$ cat src/rtl/reg_names.sv
// Shared RV32 register-name enum and EX operand-mux select encodings.
package reg_names;

  typedef enum logic [4:0] {
    zero, ra, sp, gp, tp, t0, t1, t2,
    s0, s1, a0, a1, a2, a3, a4, a5,
    a6, a7, s2, s3, s4, s5, s6, s7,
    s8, s9, s10, s11, t3, t4, t5, t6
  } regName_t;

  localparam logic [1:0] FWD_NONE = 2'b00;
  localparam logic [1:0] FWD_MEM  = 2'b01;
  localparam logic [1:0] FWD_WB   = 2'b10;

endpackage

$ cat src/rtl/data_forwarding_fwd_select.sv
// Per-operand bypass select: MEM beats WB, x0 never forwarded, zero latency.
module fwd_select
  import reg_names::*;
(
  input  regName_t   rs_i,
  input  logic       mem_we_i,
  input  regName_t   mem_rd_i,
  input  logic       wb_we_i,
  input  regName_t   wb_rd_i,
  output logic [1:0] sel_o
);

  // An unresolved condition takes the else path, so the result stays within 00/01/10.
  always_comb begin
    sel_o = FWD_NONE;
    if (mem_we_i && (mem_rd_i != zero) && (mem_rd_i == rs_i)) begin
      sel_o = FWD_MEM;
    end else if (wb_we_i && (wb_rd_i != zero) && (wb_rd_i == rs_i)) begin
      sel_o = FWD_WB;
    end
  end

endmodule

$ cat src/rtl/data_forwarding.sv
// EX-stage bypass unit with saturating forwarding-event counters.
// Optional macro DF_ASSERT_EN compiles in simulation-only sanity assertions.
module data_forwarding
  import reg_names::*;
#(
  parameter int REG_SIZE  = 5,
  parameter int CNT_WIDTH = 32
) (
  input  logic                 clk,
  input  logic                 rst,
  input  logic                 mem_regWrite,
  input  logic                 wb_regWrite,
  input  regName_t             mem_rd,
  input  regName_t             wb_rd,
  input  regName_t             ex_rs1,
  input  regName_t             ex_rs2,
  output logic [1:0]           df_mux1,
  output logic [1:0]           df_mux2,
  output logic [CNT_WIDTH-1:0] mem_fwd_cnt,
  output logic [CNT_WIDTH-1:0] wb_fwd_cnt
);

  if (REG_SIZE != $bits(regName_t)) begin : g_bad_reg_size
    $error("REG_SIZE must equal the width of regName_t");
  end

  fwd_select u_sel_rs1 (
    .rs_i     (ex_rs1),
    .mem_we_i (mem_regWrite),
    .mem_rd_i (mem_rd),
    .wb_we_i  (wb_regWrite),
    .wb_rd_i  (wb_rd),
    .sel_o    (df_mux1)
  );

  fwd_select u_sel_rs2 (
    .rs_i     (ex_rs2),
    .mem_we_i (mem_regWrite),
    .mem_rd_i (mem_rd),
    .wb_we_i  (wb_regWrite),
    .wb_rd_i  (wb_rd),
    .sel_o    (df_mux2)
  );

  logic [1:0]           mem_inc, wb_inc;
  logic [CNT_WIDTH:0]   mem_sum, wb_sum;
  logic [CNT_WIDTH-1:0] mem_fwd_cnt_d, mem_fwd_cnt_q;
  logic [CNT_WIDTH-1:0] wb_fwd_cnt_d, wb_fwd_cnt_q;

  assign mem_inc = {1'b0, df_mux1 == FWD_MEM} + {1'b0, df_mux2 == FWD_MEM};
  assign wb_inc  = {1'b0, df_mux1 == FWD_WB}  + {1'b0, df_mux2 == FWD_WB};

  // One extra sum bit catches the carry-out; any carry clamps to all-ones.
  always_comb begin
    mem_sum       = {1'b0, mem_fwd_cnt_q} + {{(CNT_WIDTH-1){1'b0}}, mem_inc};
    wb_sum        = {1'b0, wb_fwd_cnt_q} + {{(CNT_WIDTH-1){1'b0}}, wb_inc};
    mem_fwd_cnt_d = mem_sum[CNT_WIDTH] ? {CNT_WIDTH{1'b1}} : mem_sum[CNT_WIDTH-1:0];
    wb_fwd_cnt_d  = wb_sum[CNT_WIDTH]  ? {CNT_WIDTH{1'b1}} : wb_sum[CNT_WIDTH-1:0];
  end

  always_ff @(posedge clk) begin
    if (rst) begin
      mem_fwd_cnt_q <= '0;
      wb_fwd_cnt_q  <= '0;
    end else begin
      mem_fwd_cnt_q <= mem_fwd_cnt_d;
      wb_fwd_cnt_q  <= wb_fwd_cnt_d;
    end
  end

  assign mem_fwd_cnt = mem_fwd_cnt_q;
  assign wb_fwd_cnt  = wb_fwd_cnt_q;

`ifdef DF_ASSERT_EN
  always @(posedge clk) begin
    assert (df_mux1 != 2'b11 && df_mux2 != 2'b11)
      else $error("illegal select: rs1=%s rs2=%s mem_rd=%s wb_rd=%s",
                  ex_rs1.name(), ex_rs2.name(), mem_rd.name(), wb_rd.name());
    assert (!((ex_rs1 == zero) && (df_mux1 != FWD_NONE)))
      else $error("forward selected for rs1=%s", ex_rs1.name());
    assert (!((ex_rs2 == zero) && (df_mux2 != FWD_NONE)))
      else $error("forward selected for rs2=%s", ex_rs2.name());
    if (!rst) begin
      assert (mem_fwd_cnt_d >= mem_fwd_cnt_q && wb_fwd_cnt_d >= wb_fwd_cnt_q)
        else $error("counter decrease: rs1=%s rs2=%s mem_rd=%s wb_rd=%s",
                    ex_rs1.name(), ex_rs2.name(), mem_rd.name(), wb_rd.name());
    end
  end
`endif

endmodule

$ cat config.mk
export PLATFORM = asap7
export DESIGN_NAME = data_forwarding
export DESIGN_NICKNAME = d
export VERILOG_FILES = /design/src/rtl/reg_names.sv /design/src/rtl/data_forwarding_fwd_select.sv /design/src/rtl/data_forwarding.sv
export SDC_FILE = /design/constraint.sdc
export NUM_CORES = 1
export LEC_CHECK = 0
export BUFFER_PORTS_ARGS = -buffer_cell BUFx2_ASAP7_75t_R
export CORE_UTILIZATION = 50
export CORNER = BC
export CTS_CLUSTER_SIZE = 24
export DETAILED_ROUTE_END_ITERATION = 7
export GPL_TIMING_DRIVEN = 0
export PLACE_DENSITY_LB_ADDON = 0.1
export SLEW_MARGIN = 0
export SYNTH_ARGS = -nofsm -noshare
export SYNTH_HDL_FRONTEND = slang
export SYNTH_HIERARCHICAL = 1
export SYNTH_MINIMUM_KEEP_SIZE = 0
export SYNTH_SLANG_ARGS = --single-unit
$ cat constraint.sdc
# times in ps, capacitances in fF
create_clock -name clk -period 300 [get_ports clk]
set_input_delay 15 -clock clk [delete_from_list [all_inputs] [get_ports clk]]
set_output_delay 15 -clock clk [all_outputs]
set_load 1 [all_outputs]
After elaboration in Yosys (flattened, before gate mapping):

Index checks and enable logic that the tools add are counted.

* muxes and demuxes: 6
* $add $sub $neg: 4
* equality and inequality tests: 8
* reductions and logical operators: 8

Operators with widths (count)
* adder 32 x 2 -> 33 bit: 2
* 2-to-1 mux 32 bit: 2
* equality test 5 bit: 4
* nonzero test 5 bit: 2
* 2-to-1 mux 2 bit: 4
* logical AND 1 bit: 6
* adder 1 x 1 -> 2 bit: 2
* equality test 2 x 1 -> 1 bit, second input constant: 2
* equality test 2 bit, second input constant: 2

* register bits: 64
* input port bits: 24
* output and inout bits: 68
* word-level logic and storage cells: 28

Longest topological paths before layout:

Gate-level depths: netlist of run 1.

* depth in word-level cells: 9
* mapped depth: 14
* mapped depth without buffers: 12

Modules after synthesis:

Netlist of run 1, hierarchy kept.

By module, submodules not included
* data_forwarding: sequential area each 18.662 um2, area each 49.922 um2, cells each 379, instances 1
* fwd_select: sequential area each 0.000 um2, area each 2.741 um2, cells each 21, instances 2

Worst setup path before layout of run 1:

Ideal clock, no wire load.

* path kind: input port to flip-flop
* start: input port mem_rd[0]
* end: register mem_fwd_cnt_q[31], in the netlist mem_fwd_cnt[31]
* path slack: -20.4 ps
* data arrival time: 306.6 ps
* stages on the path: 14
* required time: 286.1 ps
* setup time: 13.9 ps
* buffers on the path: 2
* cells stage by stage: XNOR2x1 > AND3x1 > AND5x2 > NOR2x2 > INVx1 > AND2x2 > FAx1 > OR5x1 > OR3x1 > BUFx3 > BUFx6f > OR4x1 > OR2x2 > AOI21x1

* cells in the longest elaborated chain, start to end: 8
* elaborated cells between the ends (all ways): 13
* those cells by class: add/sub: 2; eq/ne: 4; mux: 3; reduce/logical: 4

RTL lines
* start, declared: line data_forwarding.sv:13 `input regName_t mem_rd,`
* nonzero test 5 bit: line data_forwarding_fwd_select.sv:16 `if (mem_we_i && (mem_rd_i != zero) && (mem_rd_i == rs_i)) begin`
* logical AND 1 bit: line data_forwarding_fwd_select.sv:16
* logical AND 1 bit *: line data_forwarding_fwd_select.sv:16
* 2-to-1 mux 2 bit *: line data_forwarding_fwd_select.sv:16
* via df_mux2[0]: line data_forwarding.sv:18 `output logic [1:0] df_mux2,`
* equality test 2 x 1 -> 1 bit *: line data_forwarding.sv:50 `assign mem_inc = {1'b0, df_mux1 == FWD_MEM} + {1'b0, df_mux2 == FWD_MEM};`
* adder 1 x 1 -> 2 bit *: line data_forwarding.sv:50
* adder 32 x 2 -> 33 bit *: line data_forwarding.sv:55 `mem_sum = {1'b0, mem_fwd_cnt_q} + {{(CNT_WIDTH-1){1'b0}}, mem_inc};`
* 2-to-1 mux 32 bit *: line data_forwarding.sv:57 `mem_fwd_cnt_d = mem_sum[CNT_WIDTH] ? {CNT_WIDTH{1'b1}} : mem_sum[CNT_WIDTH-1:0];`
* end signal, assigned: line data_forwarding.sv:66 `mem_fwd_cnt_q <= mem_fwd_cnt_d;`
* end, declared: line data_forwarding.sv:47 `logic [CNT_WIDTH-1:0] mem_fwd_cnt_d, mem_fwd_cnt_q;`

Mark *: on every way through the listed nets, which the timed path passes. The rest lies on a longest branch.
A chain may end at the register's enable or synchronous reset.

Worst setup path after layout of run 1:

* start: input port mem_rd[1]
* end: register wb_fwd_cnt_q[19], in the netlist wb_fwd_cnt[19]

* cells in the longest elaborated chain, start to end: 8
* elaborated cells between the ends (all ways): 13
* those cells by class: add/sub: 2; eq/ne: 4; mux: 3; reduce/logical: 4

RTL lines
* nonzero test 5 bit: line data_forwarding_fwd_select.sv:16
* logical AND 1 bit (2 in a row): line data_forwarding_fwd_select.sv:16
* 2-to-1 mux 2 bit: line data_forwarding_fwd_select.sv:16
* equality test 2 bit: line data_forwarding.sv:51 `assign wb_inc = {1'b0, df_mux1 == FWD_WB} + {1'b0, df_mux2 == FWD_WB};`
* adder 1 x 1 -> 2 bit *: line data_forwarding.sv:51
* adder 32 x 2 -> 33 bit *: line data_forwarding.sv:56 `wb_sum = {1'b0, wb_fwd_cnt_q} + {{(CNT_WIDTH-1){1'b0}}, wb_inc};`
* 2-to-1 mux 32 bit *: line data_forwarding.sv:58 `wb_fwd_cnt_d = wb_sum[CNT_WIDTH] ? {CNT_WIDTH{1'b1}} : wb_sum[CNT_WIDTH-1:0];`
* end signal, assigned: line data_forwarding.sv:67 `wb_fwd_cnt_q <= wb_fwd_cnt_d;`
* end, declared: line data_forwarding.sv:48 `logic [CNT_WIDTH-1:0] wb_fwd_cnt_d, wb_fwd_cnt_q;`

Every way passes the cells marked *; elsewhere a longest branch is shown, timed or not.

==> flow_summary_export.csv, run 1 <==
group,metric,value,unit
synth,ys_warn_count,34,
timing,clock.fmax,3410,MHz
final_layout,final_util,62.5,%
setup_path,required,332,ps
floorplanning,core,107,um^2
setup_path,rrSetupSlack,44,ps
timing,hold_viol,0,
synth,synth_cell_types,32,
floorplanning,num_rows,38,
power_and_ir_drop,pwr-share-comb,8.5,%
clock_tree,numCtsBuffers,9,
timing,slew_headroom,82.0,%
route,drtIter0Drc,76,
final_layout,n_antenna_cell,0,
synth,ys_ff_latch,64,
setup_path,endpoint_kind,"flip-flop",
final_layout,n_fill_cell,628,
power_and_ir_drop,switchingPower,144,uW
setup_path,critPathMostFrequentCell,"OR4x1",
route,drtAntennaViolNets,0,
global_routing,grt_pass1_wl,1710,um
synth,yosysSeqAreaShare,33.7,%
route,num_vias,3983,
setup_path,crit_chain,"BUFx2 -> OR4x1 -> AO21x1 -> AND5x2 -> NOR2x2 -> INVx2 -> NOR2x1 -> FAx1 -> OR5x1 -> OR4x1 -> BUFx6f -> OR4x1 -> BUFx6f -> BUFx12f -> AOI21x1",
power_and_ir_drop,p_seq_share,53.6,%
route,firstDrtPassIters,2,
synth,netlist_area,55.4,um^2
final_layout,seq_area,18.7,um^2
final_layout,final_nets,555,
global_routing,grt_max_degree,11,
placed_design,dpl.hpwl,808,um
setup_path,critPathMaxFanout,10,
timing,setup_violations,0,
global_routing,busiest_layer,"M2",
power_and_ir_drop,powerDensity,8960,nW/um^2
outcome,status,"complete, no violations",
floorplanning,dieArea,157,um^2
final_layout,final_cells,610,
global_routing,m4_usage,4.58,%
power_and_ir_drop,intPower,457,uW
timing,finalCriticalPeriod,293,ps
clock_tree,path_clk_slew,24,ps
global_routing,grt.overflow.total,0,
power_and_ir_drop,vdd_drop_max,0.00395,V
final_layout,multiInputGateArea,32.1,um^2
final_layout,syn_to_final_growth,21.3,%
synth,synth.avg_cell_area,0.132,um^2
global_routing,grtUsagem2,18.6,%
setup_path,arrival,325,ps
setup_path,endpoint,"wb_fwd_cnt[19]",
floorplanning,dieHeight,12.5,um
final_layout,drive_above_1_share,39.7,%
floorplanning,io_pins,92,
setup_path,rr_startpoint,"wb_fwd_cnt[0]",
setup_path,crit_path_max_incr_delay,42,ps
placed_design,dpl.cell_count,587,
setup_path,crit_slowest_cell,"OR5x1",
placed_design,io_buffers,90,
power_and_ir_drop,p_clk_share,37.9,%
global_routing,grt_util_m3,15.7,%
global_routing,grt_util_all_layers,8.47,%
setup_path,path_class,"in -> reg",
worst_hold_path,holdCritPathClass,"in -> reg",
clock_tree,htreeDepth,3,
placed_design,routabilityCongestion,0.540,
clock_tree,insertion_delay,47,ps
synth,synth_nets,447,
timing,rsz0062_at_grt,"false",
setup_path,crit_start,"mem_rd[1]",
timing,slew_violations,0,
floorplanning,start_util,51.5,%
power_and_ir_drop,switching_share,24.0,%
run,cap_violations,0,
clock_tree,clockBufferDepth,2,
setup_path,rr_worst_depth,9,
setup_path,reg2reg_to,"wb_fwd_cnt[19]",
timing,period_share,97.8,%
clock_tree,cts_tree,"built",
floorplanning,die_w,12.5,um
route,drc,0,
power_and_ir_drop,p_leak,0.0460,uW
clock_tree,cts_sinks,64,
global_routing,grt_pass1_vias,3851,
route,vias_per_cell,6.53,
timing,worst_slew_pin_slew,57.5,ps
timing,finalClockSkew,5.12,ps
clock_tree,root_buffer,"BUFx2",
synth,syn_inst,421,
route,drt_wl_total,1050,um
route,avgRoutedWirePerCell,1.72,um
setup_path,cp-start-kind,"input pin",
## through the flow
step / setup TNS (ps) / hold WS [ps] / setup WS, ps / area (um^2) / total power (uW)
detailed placement: -2505 / 39.6 / -47.0 / 65.0 / 387
floorplan: -314 / 36.9 / -10.3 / 56.2 / 371
finish: 0 / 10.4 / 6.54 / 67.2 / 602
global placement: -2414 / 38.9 / -44.9 / 65.0 / 387
CTS: 0 / 9.15 / 0.228 / 66.7 / 605
global route: 0 / 8.15 / 0.132 / 67.2 / 616
## layer usage
layer	wire (um)	part of all wire, %
M2	399	38
M5	45	4.3
M4	126	12
M6	0	0
M3	476	45
M7	0	0
## sequential cells by signal (all words and copies together) (netlist names)
name / flops
wb_fwd_cnt: 32
mem_fwd_cnt: 32
## worst min-delay path by stage
stage                     from              end  slack (ps)  depth (start not counted)
2_1_floorplan  mem_fwd_cnt[31]  mem_fwd_cnt[31]          37                          1
3_3_place_gp   mem_fwd_cnt[31]  mem_fwd_cnt[31]          39                          1
3_5_place_dp    wb_fwd_cnt[31]   wb_fwd_cnt[31]          40                          1
4_1_cts                    rst   wb_fwd_cnt[26]           9                          4
5_1_grt                    rst   wb_fwd_cnt[26]           8                          4
6_report                   rst   wb_fwd_cnt[26]          10                          4
## cells in the final DEF (no fill, tap or decap), types with 2 or more instances in the layout
| cell | count |
|---|---|
| OR5x1 | 9 |
| AOI21x1 | 50 |
| DFFHQNx1 | 64 |
| BUFx6f | 5 |
| AOI211x1 | 2 |
| NOR2x2 | 4 |
| NOR2x1 | 8 |
| AND5x1 | 3 |
| NAND2x1 | 18 |
| OAI21x1 | 14 |
| INVx1 | 68 |
| OA211x2 | 2 |
| NOR3x1 | 3 |
| XNOR2x2 | 42 |
| OR3x1 | 28 |
| OR4x1 | 26 |
| XNOR2x1 | 9 |
| BUFx2 | 111 |
| FAx1 | 2 |
| BUFx12 | 2 |
| AND5x2 | 2 |
| BUFx12f | 4 |
| AO32x1 | 4 |
| AND2x2 | 6 |
| OA21x2 | 4 |
| OR2x2 | 15 |
| BUFx4f | 2 |
| AND3x1 | 2 |
| AO21x1 | 9 |
| BUFx3 | 6 |
## power groups by stage
stage / clock network, uW / logic, uW / registers (uW)
3_3_place_gp: 0 / 50.7 / 336
4_1_cts: 231 / 51.7 / 323
2_1_floorplan: 0 / 34.9 / 336
5_1_grt: 239 / 53.8 / 323
6_report: 228 / 51.4 / 323
3_5_place_dp: 0 / 51.4 / 336
## logic make-up (layout without fill, tap and decap cells)
logic type,Yosys count,count (layout),share of synthesized area (%)
buffers and inverters,87,200,8.79
adder cells (fa/ha/maj),2,2,0.737
AND/OR/NAND/NOR,130,130,23.6
XOR/XNOR,51,51,15.0
AO/OA/AOI/OAI,87,87,18.2
flip-flops,64,64,33.7
## worst max-delay path, delay by kind of cell
| family | cells | cell delay, ps |
|---|---|---|
| adders and majority gates | 1 | 26 |
| AOI/OAI and AO/OA | 2 | 25 |
| buffers and inverters | 5 | 78 |
| and+or+nand+nor | 7 | 172 |
## cell type report
cell class / instances / share of cell area (%)
well taps: 76 / 3.30
plain buffers: 18 / 3.62
multi-input cells: 270 / 47.8
inverters: 69 / 4.51
clock buffers: 15 / 2.23
repair buffers: 97 / 10.7
clock inverters: 1 / 0.108
flip-flops and latches: 64 / 27.8
## cells in the mapped netlist
master | n | area, um^2
INVx1 | 69 | 3.02
DFFHQNx1 | 64 | 18.7
AOI21x1 | 50 | 5.83
XNOR2x2 | 42 | 6.74
OR3x1 | 28 | 2.45
OR4x1 | 26 | 2.65
NAND2x1 | 18 | 1.57
OR2x2 | 15 | 1.31
OAI21x1 | 14 | 1.63
OR5x1 | 10 | 1.17
AO21x1 | 9 | 0.787
BUFx2 | 9 | 0.656
NOR2x1 | 9 | 0.787
XNOR2x1 | 9 | 1.57
AND2x2 | 7 | 0.612
BUFx6f | 7 | 1.02
AO32x1 | 4 | 0.467
NOR3x1 | 4 | 0.642
OA21x2 | 4 | 0.408
AND5x1 | 3 | 0.350
NOR2x2 | 3 | 0.437
AND3x1 | 2 | 0.175
AND5x2 | 2 | 0.583
AOI211x1 | 2 | 0.350
BUFx3 | 2 | 0.175
FAx1 | 2 | 0.408
OA211x2 | 2 | 0.233
AND4x1 | 1 | 0.102
AOI221x1 | 1 | 0.204
NAND2x2 | 1 | 0.146
OAI22x1 | 1 | 0.146
OR3x2 | 1 | 0.102
## timing repair
action | in CTS | in global routing
setup buffers | 0 | 6
resized for setup | 0 | 1
hold buffers | 1 | 0
hold endpoints to repair | 3 | 0
endpoints found under the setup margin | 0 | 44
Power figures use the tool's default switching activity.
==> inputs of run 2 (changes only) <==
--- a/config.mk
+++ b/config.mk
@@ -6,7 +6,7 @@
 export NUM_CORES = 1
 export LEC_CHECK = 0
 export BUFFER_PORTS_ARGS = -buffer_cell BUFx2_ASAP7_75t_R
-export CORE_UTILIZATION = 50
+export CORE_UTILIZATION = 60
 export CORNER = BC
 export CTS_CLUSTER_SIZE = 24
 export DETAILED_ROUTE_END_ITERATION = 7
==> constraint.sdc (replaced) <==
# times in ps, capacitances in fF
create_clock -name clk -period 370 [get_ports clk]
set_input_delay 18.5 -clock clk [delete_from_list [all_inputs] [get_ports clk]]
set_output_delay 18.5 -clock clk [all_outputs]
set_load 1 [all_outputs]
==> run 2 against run 1 <==
  * First-iteration DRC count shrank 14%
  * Routed wire length shrank 4.5%
  * Die area shrank 14%
  * Total power shrank 14%
  * Count of clock-buffer cells in the layout is the same
  * Highest routed layer unchanged
  * Critical path depth is the same
==> flow_summary_export.csv, run 2 (synthesis results as in run 1) <==
group,metric,value,unit
setup_path,rr_startpoint,"mem_fwd_cnt[0]",
route,drt_wl_total,1000,um
global_routing,grt.overflow.total,0,
timing,clock.fmax,3130,MHz
final_layout,drive_above_1_share,38.0,%
final_layout,final_cell_mix,"109 x BUFx2, 69 x INVx1, 64 x DFFHQNx1",
timing,finalCriticalPeriod,320,ps
clock_tree,cts_resized,0,
power_and_ir_drop,switchingPower,117,uW
timing,slew_violations,0,
route,vias_per_cell,6.61,
route,wl_m2,390,um
setup_path,crit_family,"simple AND/OR/NAND/NOR gates",
setup_path,crit_chain,"BUFx2 -> XNOR2x1 -> AND3x1 -> AND5x2 -> NOR2x2 -> INVx1 -> AND2x2 -> FAx1 -> OR5x1 -> OR3x1 -> BUFx3 -> NOR3x1 -> NAND2x2 -> BUFx6f -> AOI21x1",
clock_tree,holdBufCountCts,0,
clock_tree,numCtsBuffers,9,
route,firstDrtPassIters,3,
floorplanning,num_rows,35,
setup_path,critical_path_buf_inv_count,4,
final_layout,final_common_cell,"BUFx2",
route,dr_wl_m4,95,um
floorplanning,die_w,11.6,um
global_routing,grt_max_degree,11,
setup_path,path_class,"in -> reg",
power_and_ir_drop,p_total,518,uW
placed_design,io_buffers,90,
final_layout,syn_to_final_growth,18.9,%
global_routing,grt_util_all_layers,9.34,%
run,cap_violations,0,
timing,worst_slew_pin_slew,57.6,ps
clock_tree,clockBufferDepth,2,
timing,setup_tns,0,ps
power_and_ir_drop,p_leak,0.0436,uW
final_layout,n_antenna_cell,0,
floorplanning,dieArea,135,um^2
worst_hold_path,min_from,"rst",
setup_path,cp-start-kind,"input pin",
setup_path,crit_path_max_incr_delay,52,ps
route,m3_length,466,um
clock_tree,root_buffer,"BUFx2",
placed_design,pre_cts_slack,7.94,ps
timing,finalClockSkew,4.46,ps
global_routing,grt_pass1_vias,3867,
floorplanning,dieHeight,11.6,um
clock_tree,post-cts-setup-buffers,0,
timing,rsz0062_at_grt,"false",
power_and_ir_drop,p_seq_share,50.5,%
timing,setup_slack,50.2,ps
clock_tree,path_clk_slew,25,ps
power_and_ir_drop,p_clk_share,41.5,%
power_and_ir_drop,vdd_drop_max,0.00322,V
floorplanning,io_pins,92,
power_and_ir_drop,switching_share,22.5,%
setup_path,critPathMaxFanout,10,
timing,hold_viol,0,
clock_tree,cts_tree,"built",
route,drtAntennaViolNets,0,
outcome,status,"complete, no violations",
power_and_ir_drop,intPower,402,uW
timing,setup_violations,0,
clock_tree,cts_sinks,64,
timing,slew_headroom,82.0,%
worst_hold_path,holdCritPathClass,"in -> reg",
power_and_ir_drop,pwr-share-comb,8.0,%
setup_path,crit_slowest_cell,"OR5x1",
final_layout,final_nets,548,
clock_tree,htreeDepth,3,
setup_path,endpoint_kind,"flip-flop",
placed_design,dpl.hpwl,796,um
timing,period_share,86.4,%
floorplanning,start_util,61.3,%
global_routing,grt_pass1_wl,1670,um
final_layout,n_fill_cell,497,
setup_path,required,401,ps
floorplanning,core,90.3,um^2
power_and_ir_drop,powerDensity,7870,nW/um^2
route,num_vias,3941,
clock_tree,insertion_delay,46,ps
route,avgRoutedWirePerCell,1.68,um
route,drc,0,
setup_path,crit_start,"mem_rd[3]",
route,drtIter0Drc,65,
setup_path,arrival,351,ps
placed_design,routabilityCongestion,0.533,
-- run 2: cell count changes in the layout (fill, tap and decap cells not counted), moves of 2 or more --
cell,before,now
BUFx6f,5,7
BUFx3,6,2
BUFx2,111,109
BUFx12f,4,0
-- run 2: final cells by class --
cell class	count	area (um^2)	area share, %
multi-input combinational	270	31.9	48.4
inverter	69	3.02	4.58
timing repair buffer	90	6.56	9.96
buffer	18	1.85	2.81
tap	70	2.04	3.10
sequential	64	18.7	28.3
clock buffer	15	1.87	2.83
-- run 2: path summary, 6_finish.rpt --
kind	end	slack, ps	cells past startpoint
setup / recovery	mem_fwd_cnt[30]	50	15
hold / removal	wb_fwd_cnt[27]	1	3
setup reg to reg	mem_fwd_cnt[18]	100	9
hold reg to reg	wb_fwd_cnt[31]	40	1
-- run 2: power by group through the flow --
stage	sequential [uW]	clock [uW]	combinational [uW]
after CTS	262	216	41.5
after global placement	272	0	40.8
after floorplan	272	0	28.1
after detailed placement	272	0	41.4
final	262	215	41.3
after global routing	262	224	43.0
-- run 2: through the flow --
| stage | cells | cell area, um^2 | hold slack, ps | utilization, % |
|---|---|---|---|---|
| 2_1_floorplan | 421 | 55.4 | 36.9 | - |
| 3_3_place_gp | 581 | 64.0 | 39.3 | 70.9 |
| 3_5_place_dp | 581 | 64.0 | 39.4 | 70.9 |
| 4_1_cts | 596 | 65.9 | 0.399 | 72.9 |
| 5_1_grt | 596 | 65.9 | 0.157 | 72.9 |
| 6_report | 596 | 65.9 | 1.48 | 72.9 |
-- run 2: routing by layer --
metal / global-route usage (%) / vias up / part of all wire [%]
M7: 0 / - / 0
M6: 0 / 0 / 0
M5: 3.76 / 0 / 4.7
M4: 3.81 / 58 / 9.5
M3: 18.2 / 208 / 47
M2: 20.1 / 2077 / 39
M1: - / 1598 / -
-- run 2: tightest hold or removal path, delay by kind of cell --
family,cells,cell delay [ps]
buffers and inverters,1,15
AO/OA/AOI/OAI,1,14
AND/OR/NAND/NOR,1,12
